===== config.mk =====
export PLATFORM = asap7
export DESIGN_NAME = bounce_sprite_engine
export DESIGN_NICKNAME = d
export VERILOG_FILES = /design/src/rtl/bounce_sprite_engine.sv
export SDC_FILE = /design/constraint.sdc
export NUM_CORES = 1
export LEC_CHECK = 0
export ABC_AREA = 1
export BUFFER_PORTS_ARGS = -buffer_cell BUFx2_ASAP7_75t_R
export CORE_ASPECT_RATIO = 0.9
export CORE_MARGIN = 1.5
export CORE_UTILIZATION = 25
export CORNER = BC
export DETAILED_ROUTE_END_ITERATION = 16
export HOLD_SLACK_MARGIN = 5.0
export PLACE_DENSITY = 0.39
export SLEW_MARGIN = 25
export SYNTH_ARGS = -nofsm -noshare
export SYNTH_HDL_FRONTEND = slang
export SYNTH_SLANG_ARGS = --single-unit

===== constraint.sdc =====
# times in ps, capacitances in fF
create_clock -name clk -period 1320 [get_ports clk]
set_input_delay 66 -clock clk [delete_from_list [all_inputs] [get_ports clk]]
set_output_delay 66 -clock clk [all_outputs]
set_load 0.5 [all_outputs]

===== src/rtl/bounce_sprite_engine.sv =====
// Bouncing-ball sprite engine: a once-per-frame motion update walks the balls
// one per cycle, while every pixel is coloured ball/shadow/background.
module bounce_sprite_engine #(
    parameter int         NUM_BALLS    = 2,
    parameter int         BALL_R       = 20,
    parameter int         SHADOW_W     = 4,
    parameter int         SPEED        = 2,
    parameter int         H_ACTIVE     = 640,
    parameter int         V_ACTIVE     = 480,
    parameter logic [5:0] BALL_COLOR   = 6'b11_10_00,
    parameter logic [5:0] SHADOW_COLOR = 6'b01_01_01,
    parameter logic [5:0] BG_COLOR     = 6'b00_00_10
) (
    input  logic       clk,
    input  logic       reset,
    input  logic [9:0] hpos,
    input  logic [9:0] vpos,
    input  logic       display_on,
    input  logic       pause,
    output logic [5:0] rgb,
    output logic       frame_done,
    output logic [7:0] bounce_cnt,
    output logic       collide
);
    localparam logic [9:0]  X_HI    = 10'(H_ACTIVE - 1 - BALL_R);
    localparam logic [9:0]  Y_HI    = 10'(V_ACTIVE - 1 - BALL_R);
    localparam logic [9:0]  LO      = 10'(BALL_R);
    localparam logic [10:0] LO_TRIG = 11'(BALL_R + SPEED);
    localparam logic [10:0] STEP11  = 11'(SPEED);
    localparam logic [9:0]  STEP10  = 10'(SPEED);
    localparam logic [21:0] CORE_R2 = 22'(BALL_R * BALL_R);
    localparam logic [21:0] SHAD_R2 = 22'((BALL_R + SHADOW_W) * (BALL_R + SHADOW_W));
    localparam logic [1:0]  K_LAST  = 2'(NUM_BALLS - 1);

    typedef enum logic [1:0] {IDLE, UPDATE, DONE} state_t;

    state_t               state_q, state_d;
    logic [1:0]           k_q, k_d;
    logic                 frame_start;
    logic [NUM_BALLS-1:0] core;
    logic [NUM_BALLS-1:0] shadow;
    logic [NUM_BALLS-1:0][1:0] bounce_inc;
    logic [7:0]           bounce_sum;
    logic [2:0]           hit_cnt;
    logic                 hit;
    logic [5:0]           rgb_q, rgb_d;
    logic [7:0]           bounce_q, bounce_d;
    logic                 collide_q, collide_d;
    logic                 sticky_q, sticky_d;

    // Returns {new_pos, new_dir, bounced}; positions clamp at the walls, never wrap.
    function automatic logic [11:0] step_axis(input logic [9:0] pos, input logic dir,
                                              input logic [9:0] hi);
        logic [10:0] up;
        logic [11:0] r;
        up = {1'b0, pos} + STEP11;
        if (dir) begin
            if (up >= {1'b0, hi}) r = {hi, 1'b0, 1'b1};
            else                  r = {up[9:0], 1'b1, 1'b0};
        end else begin
            if ({1'b0, pos} < LO_TRIG) r = {LO, 1'b1, 1'b1};
            else                       r = {pos - STEP10, 1'b0, 1'b0};
        end
        return r;
    endfunction

    assign frame_start = (hpos == 10'd0) && (vpos == 10'(V_ACTIVE));

    for (genvar gi = 0; gi < NUM_BALLS; gi++) begin : gen_ball
        logic [9:0]         x_q, x_d, y_q, y_d;
        logic               dx_q, dx_d, dy_q, dy_d;
        logic [11:0]        x_step, y_step;
        logic [1:0]         inc;
        logic               sel;
        logic signed [10:0] dxp, dyp;
        logic signed [21:0] sqx, sqy;
        logic [21:0]        d2;

        assign sel    = (state_q == UPDATE) && (k_q == 2'(gi));
        assign x_step = step_axis(x_q, dx_q, X_HI);
        assign y_step = step_axis(y_q, dy_q, Y_HI);

        always_comb begin
            x_d  = x_q;
            y_d  = y_q;
            dx_d = dx_q;
            dy_d = dy_q;
            inc  = 2'd0;
            if (sel) begin
                x_d  = x_step[11:2];
                dx_d = x_step[1];
                y_d  = y_step[11:2];
                dy_d = y_step[1];
                inc  = {1'b0, x_step[0]} + {1'b0, y_step[0]};
            end
        end

        always_ff @(posedge clk) begin
            if (reset) begin
                x_q  <= 10'(BALL_R + 64 + 128 * gi);
                y_q  <= 10'(BALL_R + 40 + 80 * gi);
                dx_q <= ((gi % 2) == 0);
                dy_q <= 1'b1;
            end else begin
                x_q  <= x_d;
                y_q  <= y_d;
                dx_q <= dx_d;
                dy_q <= dy_d;
            end
        end

        // Products of an 11-bit signed value with itself are non-negative and below 2^21.
        assign dxp    = $signed({1'b0, hpos}) - $signed({1'b0, x_q});
        assign dyp    = $signed({1'b0, vpos}) - $signed({1'b0, y_q});
        assign sqx    = dxp * dxp;
        assign sqy    = dyp * dyp;
        assign d2     = $unsigned(sqx) + $unsigned(sqy);
        assign core[gi]       = (d2 <= CORE_R2);
        assign shadow[gi]     = (d2 <= SHAD_R2);
        assign bounce_inc[gi] = inc;
    end

    always_comb begin
        bounce_sum = 8'd0;
        hit_cnt    = 3'd0;
        for (int i = 0; i < NUM_BALLS; i++) begin
            bounce_sum = bounce_sum + 8'(bounce_inc[i]);
            hit_cnt    = hit_cnt + 3'(core[i]);
        end
    end

    assign hit = display_on && (hit_cnt >= 3'd2);

    always_comb begin
        state_d = state_q;
        k_d     = k_q;
        case (state_q)
            IDLE: begin
                if (frame_start && !pause) begin
                    state_d = UPDATE;
                    k_d     = 2'd0;
                end
            end
            UPDATE: begin
                if (k_q == K_LAST) begin
                    state_d = DONE;
                    k_d     = 2'd0;
                end else begin
                    k_d = k_q + 2'd1;
                end
            end
            DONE:    state_d = IDLE;
            default: state_d = IDLE;
        endcase
    end

    always_comb begin
        if (!display_on)  rgb_d = 6'd0;
        else if (|core)   rgb_d = BALL_COLOR;
        else if (|shadow) rgb_d = SHADOW_COLOR;
        else              rgb_d = BG_COLOR;

        bounce_d  = bounce_q + bounce_sum;
        sticky_d  = sticky_q | hit;
        collide_d = collide_q;
        // The overlap seen during the finished frame is published and a new one begins.
        if (frame_start) begin
            collide_d = sticky_q;
            sticky_d  = hit;
        end
    end

    always_ff @(posedge clk) begin
        if (reset) begin
            state_q   <= IDLE;
            k_q       <= 2'd0;
            rgb_q     <= 6'd0;
            bounce_q  <= 8'd0;
            collide_q <= 1'b0;
            sticky_q  <= 1'b0;
        end else begin
            state_q   <= state_d;
            k_q       <= k_d;
            rgb_q     <= rgb_d;
            bounce_q  <= bounce_d;
            collide_q <= collide_d;
            sticky_q  <= sticky_d;
        end
    end

    assign rgb        = rgb_q;
    assign frame_done = (state_q == DONE);
    assign bounce_cnt = bounce_q;
    assign collide    = collide_q;

endmodule

Word-level counts from Yosys, hierarchy flattened --
Index checks and enable logic that the tools add are counted.
Cells by class: add/subtract/negate cells 20, $mul 4, div/mod/pow operators 0, magnitude comparators 13, eq/ne operators 6, shift-type cells 0, muxes and demuxes 23, bitwise logic cells 2, reduce and logical (&&, ||, !) cells 16
Operator list (number):
- 12-bit 2-to-1 mux | 12
- 11-bit by 11-bit multiplier with 22-bit output | 4
- 10-bit by 2-bit adder with 11-bit output, second input constant | 4
- 22-bit adder | 2
- 22-bit by 10-bit <= comparator with 1-bit output, second input constant | 2
- 22-bit by 9-bit <= comparator with 1-bit output, second input constant | 2
- 10-bit by 10-bit subtractor with 11-bit output | 4
- 10-bit by 5-bit less-than comparator with 1-bit output, second input constant | 4
- 10-bit by 2-bit subtractor with 10-bit output, second input constant | 4
- 11-bit by 10-bit greater-or-equal comparator with 1-bit output, second input constant | 2
- 11-bit by 9-bit greater-or-equal comparator with 1-bit output, second input constant | 2
- 2-bit 2-to-1 mux | 6
- 10-bit by 9-bit == test with 1-bit output, second input constant | 1
- 10-bit zero test | 1
- 8-bit by 3-bit adder with 8-bit output | 1
- 2-bit one-hot mux with 2 select lines | 2
- 1-bit by 1-bit adder with 2-bit output | 3
- 6-bit 2-to-1 mux | 1
- 2-bit OR reduction | 3
- 1-bit logical AND | 5
- 5-bit 2-to-1 mux | 1
- 2-bit by 1-bit == test with 1-bit output, second input constant | 2
- 2-bit zero test | 2
- 2-bit AND reduction | 2
- other kinds (12) | 12
Word-level totals: register bits 64, latch bits 0, memory bits (writable) 0, bits in read-only memories 0, input port bits 24, output and inout port bits 16, logic and storage cells 99, memories kept 0

Depth between registers and ports, before layout --
Gate-level depths: netlist of run 1.
depth in word-level cells 9, depth in mapped cells 44, gate-level depth less buffers 43

Worst setup path before layout of run 1 --
OpenSTA, ideal clock, no wires.
kind input to register, start point input port vpos[1], end point register rgb_q[1] (netlist: rgb[1]), library setup time 15.0 ps, arrival time 911.2 ps, data required time 1305.0 ps, slack 393.8 ps, cell stages on the path 34, cell sequence BUFx2 -> INVx1 -> FAx1 -> NAND2x1 -> AOI21x1 -> AOI21x1 -> OAI21x1 -> BUFx2 -> NOR2x1 -> AO32x1 -> FAx1 -> FAx1 -> FAx1 -> INVx1 -> FAx1 -> INVx1 -> FAx1 -> INVx1 -> FAx1 -> XOR2x2 -> AND2x2 -> AND3x1 -> AO221x1 -> AO21x1 -> NAND2x1 -> AOI22x1 -> XNOR2x2 -> INVx1 -> NAND3x1 -> AOI21x1 -> NAND2x2 -> NOR2x2 -> NOR2x1 -> AND2x2
On the way: cells in the longest elaborated chain, start to end 6, elaborated cells on any way between the ends 13
RTL lines:
- start, declared | RTL line 17 | input logic [9:0] vpos,
- 10-bit by 10-bit subtractor with 11-bit output | RTL line 114 | assign dyp = $signed({1'b0, vpos}) - $signed({1'b0, y_q});
- 11-bit by 11-bit multiplier with 22-bit output | RTL line 116 | assign sqy = dyp * dyp;
- 22-bit adder | RTL line 117 | assign d2 = $unsigned(sqx) + $unsigned(sqy);
- 22-bit by 10-bit <= comparator with 1-bit output | RTL line 119 | assign shadow[gi] = (d2 <= SHAD_R2);
- 2-bit OR reduction | RTL line 160 | else if (|shadow) rgb_d = SHADOW_COLOR;
- 5-bit 2-to-1 mux | RTL line 160
- end signal, assigned | RTL line 184 | rgb_q <= rgb_d;
- end, declared | RTL line 46 | logic [5:0] rgb_q, rgb_d;
Parallel ways exist; a longest one is shown, timed or not. A chain may end at the register's enable or synchronous reset.

Final worst setup path of run 1 --
start point register gen_ball[1].y_q[1], end point register rgb_q[0] (netlist: rgb[0])
On the way: cells in the longest elaborated chain, start to end 6, elaborated cells on any way between the ends 8
RTL lines:
- start, declared | RTL line 70 | logic [9:0] x_q, x_d, y_q, y_d;
- start signal, assigned | RTL line 101 | y_q <= 10'(BALL_R + 40 + 80 * gi);
- start signal, assigned | RTL line 106 | y_q <= y_d;
- 10-bit by 10-bit subtractor with 11-bit output * | RTL line 114
- 11-bit by 11-bit multiplier with 22-bit output * | RTL line 116
- 22-bit adder * | RTL line 117
- 22-bit by 10-bit <= comparator with 1-bit output | RTL line 119
- 2-bit OR reduction | RTL line 160
- 5-bit 2-to-1 mux | RTL line 160
Every way passes the cells marked *; elsewhere a longest branch is shown, timed or not.

==> results.md, run 1 <==
- Design area: around 340 µm²
- RSZ-0062 raised after global routing: no
- Port buffer count: 39
- Total gr overflow: 0
- # fillers: between 6000 and 7000
- Yosys reg bits: 62
- Slowest Stage Delay on Critical Path: 124 ps
- CTS clk-pin slew, worst paths: about 14 ps
- Most frequent cells after synthesis: INVx1, XOR2x2, FAx1
- Worst hold path type: reg -> reg
- Fin. Hold Viols: 0
- Clk sinks: 62
- Antenna-violating nets left: 0
- Cell count after placement: 3338
- WL final: around 8.4 mm
- Vias in the first global route: 21506
- DR vias: 22786
- Core Region: between 1000 and 1500 µm²
- Crit-path max FO: 17
- CTS tree: built
- Antenna cells: 0
- Largest net degree at the start of global routing: 31
- Adder-cell share of the synthesized area: between 20% and 30%
- I/O pin total: 40
- Post_cts resized: 0
- Post-synth top area share: between 20% and 30%
- Crit path launch type: flip-flop
- Setup Viol. Count Final: 0
- # Post-CTS Setup Buffers: 0
- Die area: 1560 µm²
- Ranking of synthesized cells by area: FAx1, XOR2x2, INVx1, NOR2x1, NAND2x1
- First-pass GRT wire length: ~13 mm
- Final Util: 25.9%
- Drt drc: 0
- Root buf cell: BUFx8
- Layout cell share with drive strength beyond 1: ~27%
- XOR/XNOR share of the synthesized area: roughly 20%
- Status: completed
- Normalized max-slew margin: 33.3%
- Post-Syn Nets: between 3000 and 4000
- Synth Warn #: 1
- Area Overhead vs Synth: 2.58%
- Clock Latency Late Sink: 44 ps
- CTS max path bufs: 2
- Simple-gate share of the synthesized area: between 20% and 30%
- Seq/Total Area, Yosys: between 5 and 6%
- Synth area leader: FAx1
- Initial cell density of the core: 25.3%
- Die Width: a little over 40 µm
- Post-CTS Hold Buffers: 0
- Cell Rows: 127
- Compound-Gate Fraction of Synth Area: approximately 17%
- Final setup TNS: 0 ps
- Yosys cell types: 43
- Final period utilization: just under 80%
- Mapped Avg Cell Area: about 0.11 µm²
- Detailed placer's ending HPWL: between 7 and 8 mm
- Tot GR Track Use: approximately 6.6%
- Synth Flop Type: DFFHQNx1
- Most common cell on crit path: FAx1
- First-pass DRT Iterations: 5
- Slowest stage cell on the critical path: FAx1
- CTS Buf Count: 9
- Measured slew at the worst slew-check pin: 214 ps
- CP Capture Type: flip-flop
- DP Area: about 340 µm²
- Max frequency: just under 1 GHz
- H-tree depth: 3
- Crit path arrival time: approximately 1100 ps
- Setup Crit Path Kind: reg -> reg
- Initial drt markers: approximately 530
- Async S/R FF share, synth: 0%
- Final #Nets: ~3400
- Syn Inst Count: 3067
- Chip height: between 30 and 40 µm
- Largest family of logic cells by synthesized area: simple AND/OR/NAND/NOR gates
- Vias per std cell: 6.79
- Final worst path period need: approximately 1000 ps
- Max-slew violation count: 0
- Routability congestion estimate: about 0.57
- Max Cap Viol: 0
- Layout Skew: 2.86 ps
- Crit path required time: between 1000 and 1500 ps
- Final Non-Filler Cells: approximately 3400
- Most common cell in the netlist: INVx1
- Routed wire per std cell: about 2.5 µm
- Mapped cell area: approximately 330 µm²
[cell families (layout without fill, tap and decap cells)]
| family | Yosys count | after routing |
|---|---|---|
| AND/OR/NAND/NOR | 839 | 839 |
| XOR/XNOR | 418 | 418 |
| AO/OA/AOI/OAI | 501 | 501 |
| flip-flops | 62 | 62 |
| buffers and inverters | 876 | 845 |
| adder cells (fa/ha/maj) | 371 | 371 |
[area by class of cell]
class | instances | area, µm² | share of cell area (%)
multi-input cells | 2129 | 273 | 80.0
well taps | 318 | 9.27 | 2.72
flip-flops and latches | 62 | 18.1 | 5.30
clock inverters | 3 | 0.350 | 0.103
clock buffers | 13 | 2.60 | 0.761
inverters | 785 | 34.6 | 10.1
repair buffers | 44 | 3.28 | 0.961
[layout by cell type (no fill, tap or decap), types with 76 or more instances in the layout]
cell type	Yosys	layout
INVx1	770	770
XOR2x2	348	348
FAx1	336	336
NOR2x1	266	266
NAND2x1	207	207
AND2x2	201	201
AO21x1	141	141
OAI21x1	97	97
AND3x1	79	79
AOI21x1	76	76
[per-layer routing]
metal	track usage, %	up-vias	routed length, µm
M1	-	8511	-
M2	17.7	13539	4000
M3	12.8	692	3970
M4	1.04	44	375
M5	0.544	0	70
M6	0	0	0
M7	0	-	0
[worst paths after layout]
check        cells past startpoint                       end  slack (ps)                            start
max                             33         rgb[0]$_SDFF_PP0_         294  gen_ball[1].y_q[1]$_SDFFE_PP0P_
min                              1  bounce_cnt[7]$_SDFF_PP0_          42         bounce_cnt[7]$_SDFF_PP0_
min reg2reg                      1  bounce_cnt[7]$_SDFF_PP0_          42         bounce_cnt[7]$_SDFF_PP0_
max reg2reg                     33         rgb[0]$_SDFF_PP0_         294  gen_ball[1].y_q[1]$_SDFFE_PP0P_
[critical path, delay by kind of cell, from the launching register on]
kind | cells | cell delay (ps)
DFF | 1 | 63
adders and majority gates | 7 | 389
AOI/OAI and AO/OA | 8 | 182
buffers and inverters | 6 | 131
and+or+nand+nor | 9 | 129
xor gates and xnor gates | 3 | 106
[metrics by stage]
stage	hold slack, ps	setup WS, ps
2_1_floorplan	40.9	394
3_3_place_gp	42.8	263
3_5_place_dp	42.0	266
4_1_cts	42.5	286
5_1_grt	44.5	231
6_report	42.1	294
[state kept, by name, summed over array words and instances (netlist names)]
signal         count
rgb                4
gen_ball.y_q      20
state_q            2
collide            1
bounce_cnt         8
gen_ball.dx_q      2
gen_ball.dy_q      2
sticky_q           1
k_q                2
gen_ball.x_q      20
Power of run 1 is left out: the tool's default activity adds up to more than one toggle a clock period on the data nets, which glitch-free logic cannot reach.
==> inputs of run 2 (changes only) <==
--- a/config.mk
+++ b/config.mk
@@ -5,7 +5,7 @@
 export SDC_FILE = /design/constraint.sdc
 export NUM_CORES = 1
 export LEC_CHECK = 0
-export ABC_AREA = 1
+export ABC_AREA = 0
 export BUFFER_PORTS_ARGS = -buffer_cell BUFx2_ASAP7_75t_R
 export CORE_ASPECT_RATIO = 0.9
 export CORE_MARGIN = 1.5
==> constraint.sdc (replaced) <==
# times in ps, capacitances in fF
create_clock -name clk -period 1030 [get_ports clk]
set_input_delay 51.5 -clock clk [delete_from_list [all_inputs] [get_ports clk]]
set_output_delay 51.5 -clock clk [all_outputs]
set_load 0.5 [all_outputs]
==> results.md, run 2 <==
- Synth Flop Type: DFFHQNx1
- Top Family by Delay on Critical Path: adder cells
- Crit-path max FO: 7
- CTS max path bufs: 2
- Layout Skew: between 4 and 5 ps
- Setup Crit Path Kind: reg -> reg
- Global Route M3 Usage: a little over an eighth
- DP Area: 337 µm²
- Commonest non-fill, non-tap cell in the layout: INVx1
- Layout cell share with drive strength beyond 1: 36.8%
- Die area: about 1600 µm²
- Max-slew violation count: 0
- Crit path required time: about 1100 ps
- Mapped Avg Cell Area: ~0.11 µm²
- Most common cell in the netlist: INVx1
- First-pass GRT wire length: about 13 mm
- Crit path launch type: flip-flop
- Syn Inst Count: around 3000
- Die Width: a little over 40 µm
- # fillers: 6252
- H-tree depth: 3
- Setup Viol. Count Final: 0
- CP Capture Type: flip-flop
- Routability congestion estimate: between 0.5 and 0.6
- Synth area leader: FAx1
- RSZ-0062 raised after global routing: no
- Post-Syn Nets: about 3400
- Antenna cells: 0
- DR vias: approximately 24000
- Chip height: roughly 38 µm
- CTS clk-pin slew, worst paths: about 12 ps
- Total gr overflow: 0
- Fin. Hold Viols: 0
- Measured slew at the worst slew-check pin: 197 ps
- Mapped cell area: 334 µm²
- Slowest stage cell on the critical path: FAx1
- Most frequent cells after synthesis: INVx1, FAx1, XNOR2x2
- First-pass DRT Iterations: 4
- Post_cts resized: 0
- Grt peak-use layer: M2
- Clk sinks: 62
- Largest net degree at the start of global routing: 33
- Async S/R FF share, synth: 0%
- Worst hold path type: in -> reg
- Yosys cell types: 46
- Detailed placer's ending HPWL: 7.46 mm
- Final worst slack: 49.4 ps
- Antenna-violating nets left: 0
- Root buf cell: BUFx8
- Yosys reg bits: 62
- Ranking of synthesized cells by area: FAx1, XNOR2x2, INVx1, AND2x2, XOR2x2
- Status: completed
- Clock Latency Late Sink: about 46 ps
- Final period utilization: a little over nine tenths
- Max Cap Viol: 0
- Final setup TNS: 0 ps
- Pre-CTS setup slack: around 12 ps
- Drt drc: 0
- Final #Nets: about 3300
- R2R depth: 34
- Crit path arrival time: between 1000 and 1500 ps
- M2 usage: 18.3%
- Final Util: between 20% and 30%
- Design area: roughly 340 µm²
- Port buffer count: 39
- Final worst path period need: roughly 980 ps
- CTS Buf Count: 9
- Routed wire per std cell: approximately 2.7 µm
- Seq/Total Area, Yosys: ~5.4%
- Cell Rows: between 100 and 150
- Normalized max-slew margin: between 30% and 40%
- Initial drt markers: between 600 and 700
- Hold depth: 4
- Stages on worst setup path: 34
- Post-CTS Hold Buffers: 0
- Worst path buffer plus inverter count: 7
- Max frequency: 1.02 GHz
- Most common cell on crit path: FAx1
- Most frequent cells in the layout: INVx1, FAx1, XNOR2x2
- Vias per std cell: 7.33
- Tot GR Track Use: around 6.8%
- Core Region: 1320 µm²
- Slowest Stage Delay on Critical Path: ~83 ps
- WL final: ~8.9 mm
- I/O pin total: 40
- Area Overhead vs Synth: 1.90%
- Vias in the first global route: between 20000 and 25000
- Post-synth top area share: approximately a fifth
- # Post-CTS Setup Buffers: 0
- Synth Warn #: 1
- CTS tree: built
- M4 usage: less than 1%
- Initial cell density of the core: between 20% and 30%
-- run 2: worst reg2reg max path, delay by kind of cell, from the launching register on --
kind | cells | stage delay, ps
xor+xnor | 1 | 41
simple gates | 9 | 262
compound gates | 8 | 149
buf+inv | 7 | 120
fa+ha+maj | 9 | 359
flops | 1 | 39
-- run 2: layout make-up --
cell class,instances,area [µm²],share of cell area [%]
clock buffers,14,2.78,0.819
clock inverters,2,0.190,0.0557
inverters,631,27.6,8.12
multi-input cells,2141,275,80.9
flip-flops and latches,62,18.1,5.31
well taps,318,9.27,2.73
repair buffers,85,6.93,2.04
-- run 2: path summary, 6_finish.rpt --
kind	slack, ps	startpoint	end
max reg2reg	49	gen_ball[0].x_q[1]$_SDFFE_PP0P_	sticky_q$_SDFF_PP0_
min reg2reg	40	k_q[1]$_SDFFE_PP0P_	k_q[1]$_SDFFE_PP0P_
min	40	pause	state_q[0]$_SDFFE_PP0P_
max	49	gen_ball[0].x_q[1]$_SDFFE_PP0P_	sticky_q$_SDFF_PP0_
-- run 2: stage by stage --
step	hold WS (ps)	std cells
after floorplan	38.3	3005
after global placement	40.0	3234
after detailed placement	39.7	3234
after CTS	36.7	3250
after global routing	37.8	3253
final	40.2	3253
-- run 2: routing by layer --
layer  part of all wire [%]  vias to the layer above  wire length [µm]
M1                        -                     8599                 -
M2                       47                    14396              4210
M3                       47                      807              4180
M4                      4.5                       57               400
M5                     0.76                        0                67
M6                        0                        0                 0
M7                        0                        -                 0
-- run 2: cells by family (layout without fill, tap and decap cells) --
group / after synthesis / count (layout) / share of synthesized area (%)
buffers and inverters: 802 / 732 / 12.1
xor gates and xnor gates: 402 / 402 / 19.3
DFF: 62 / 62 / 5.42
and+or+nand+nor: 772 / 772 / 20.8
adders and majority gates: 439 / 439 / 24.6
AOI/OAI and AO/OA: 528 / 528 / 17.8
Power of run 2 is left out for the same reason.
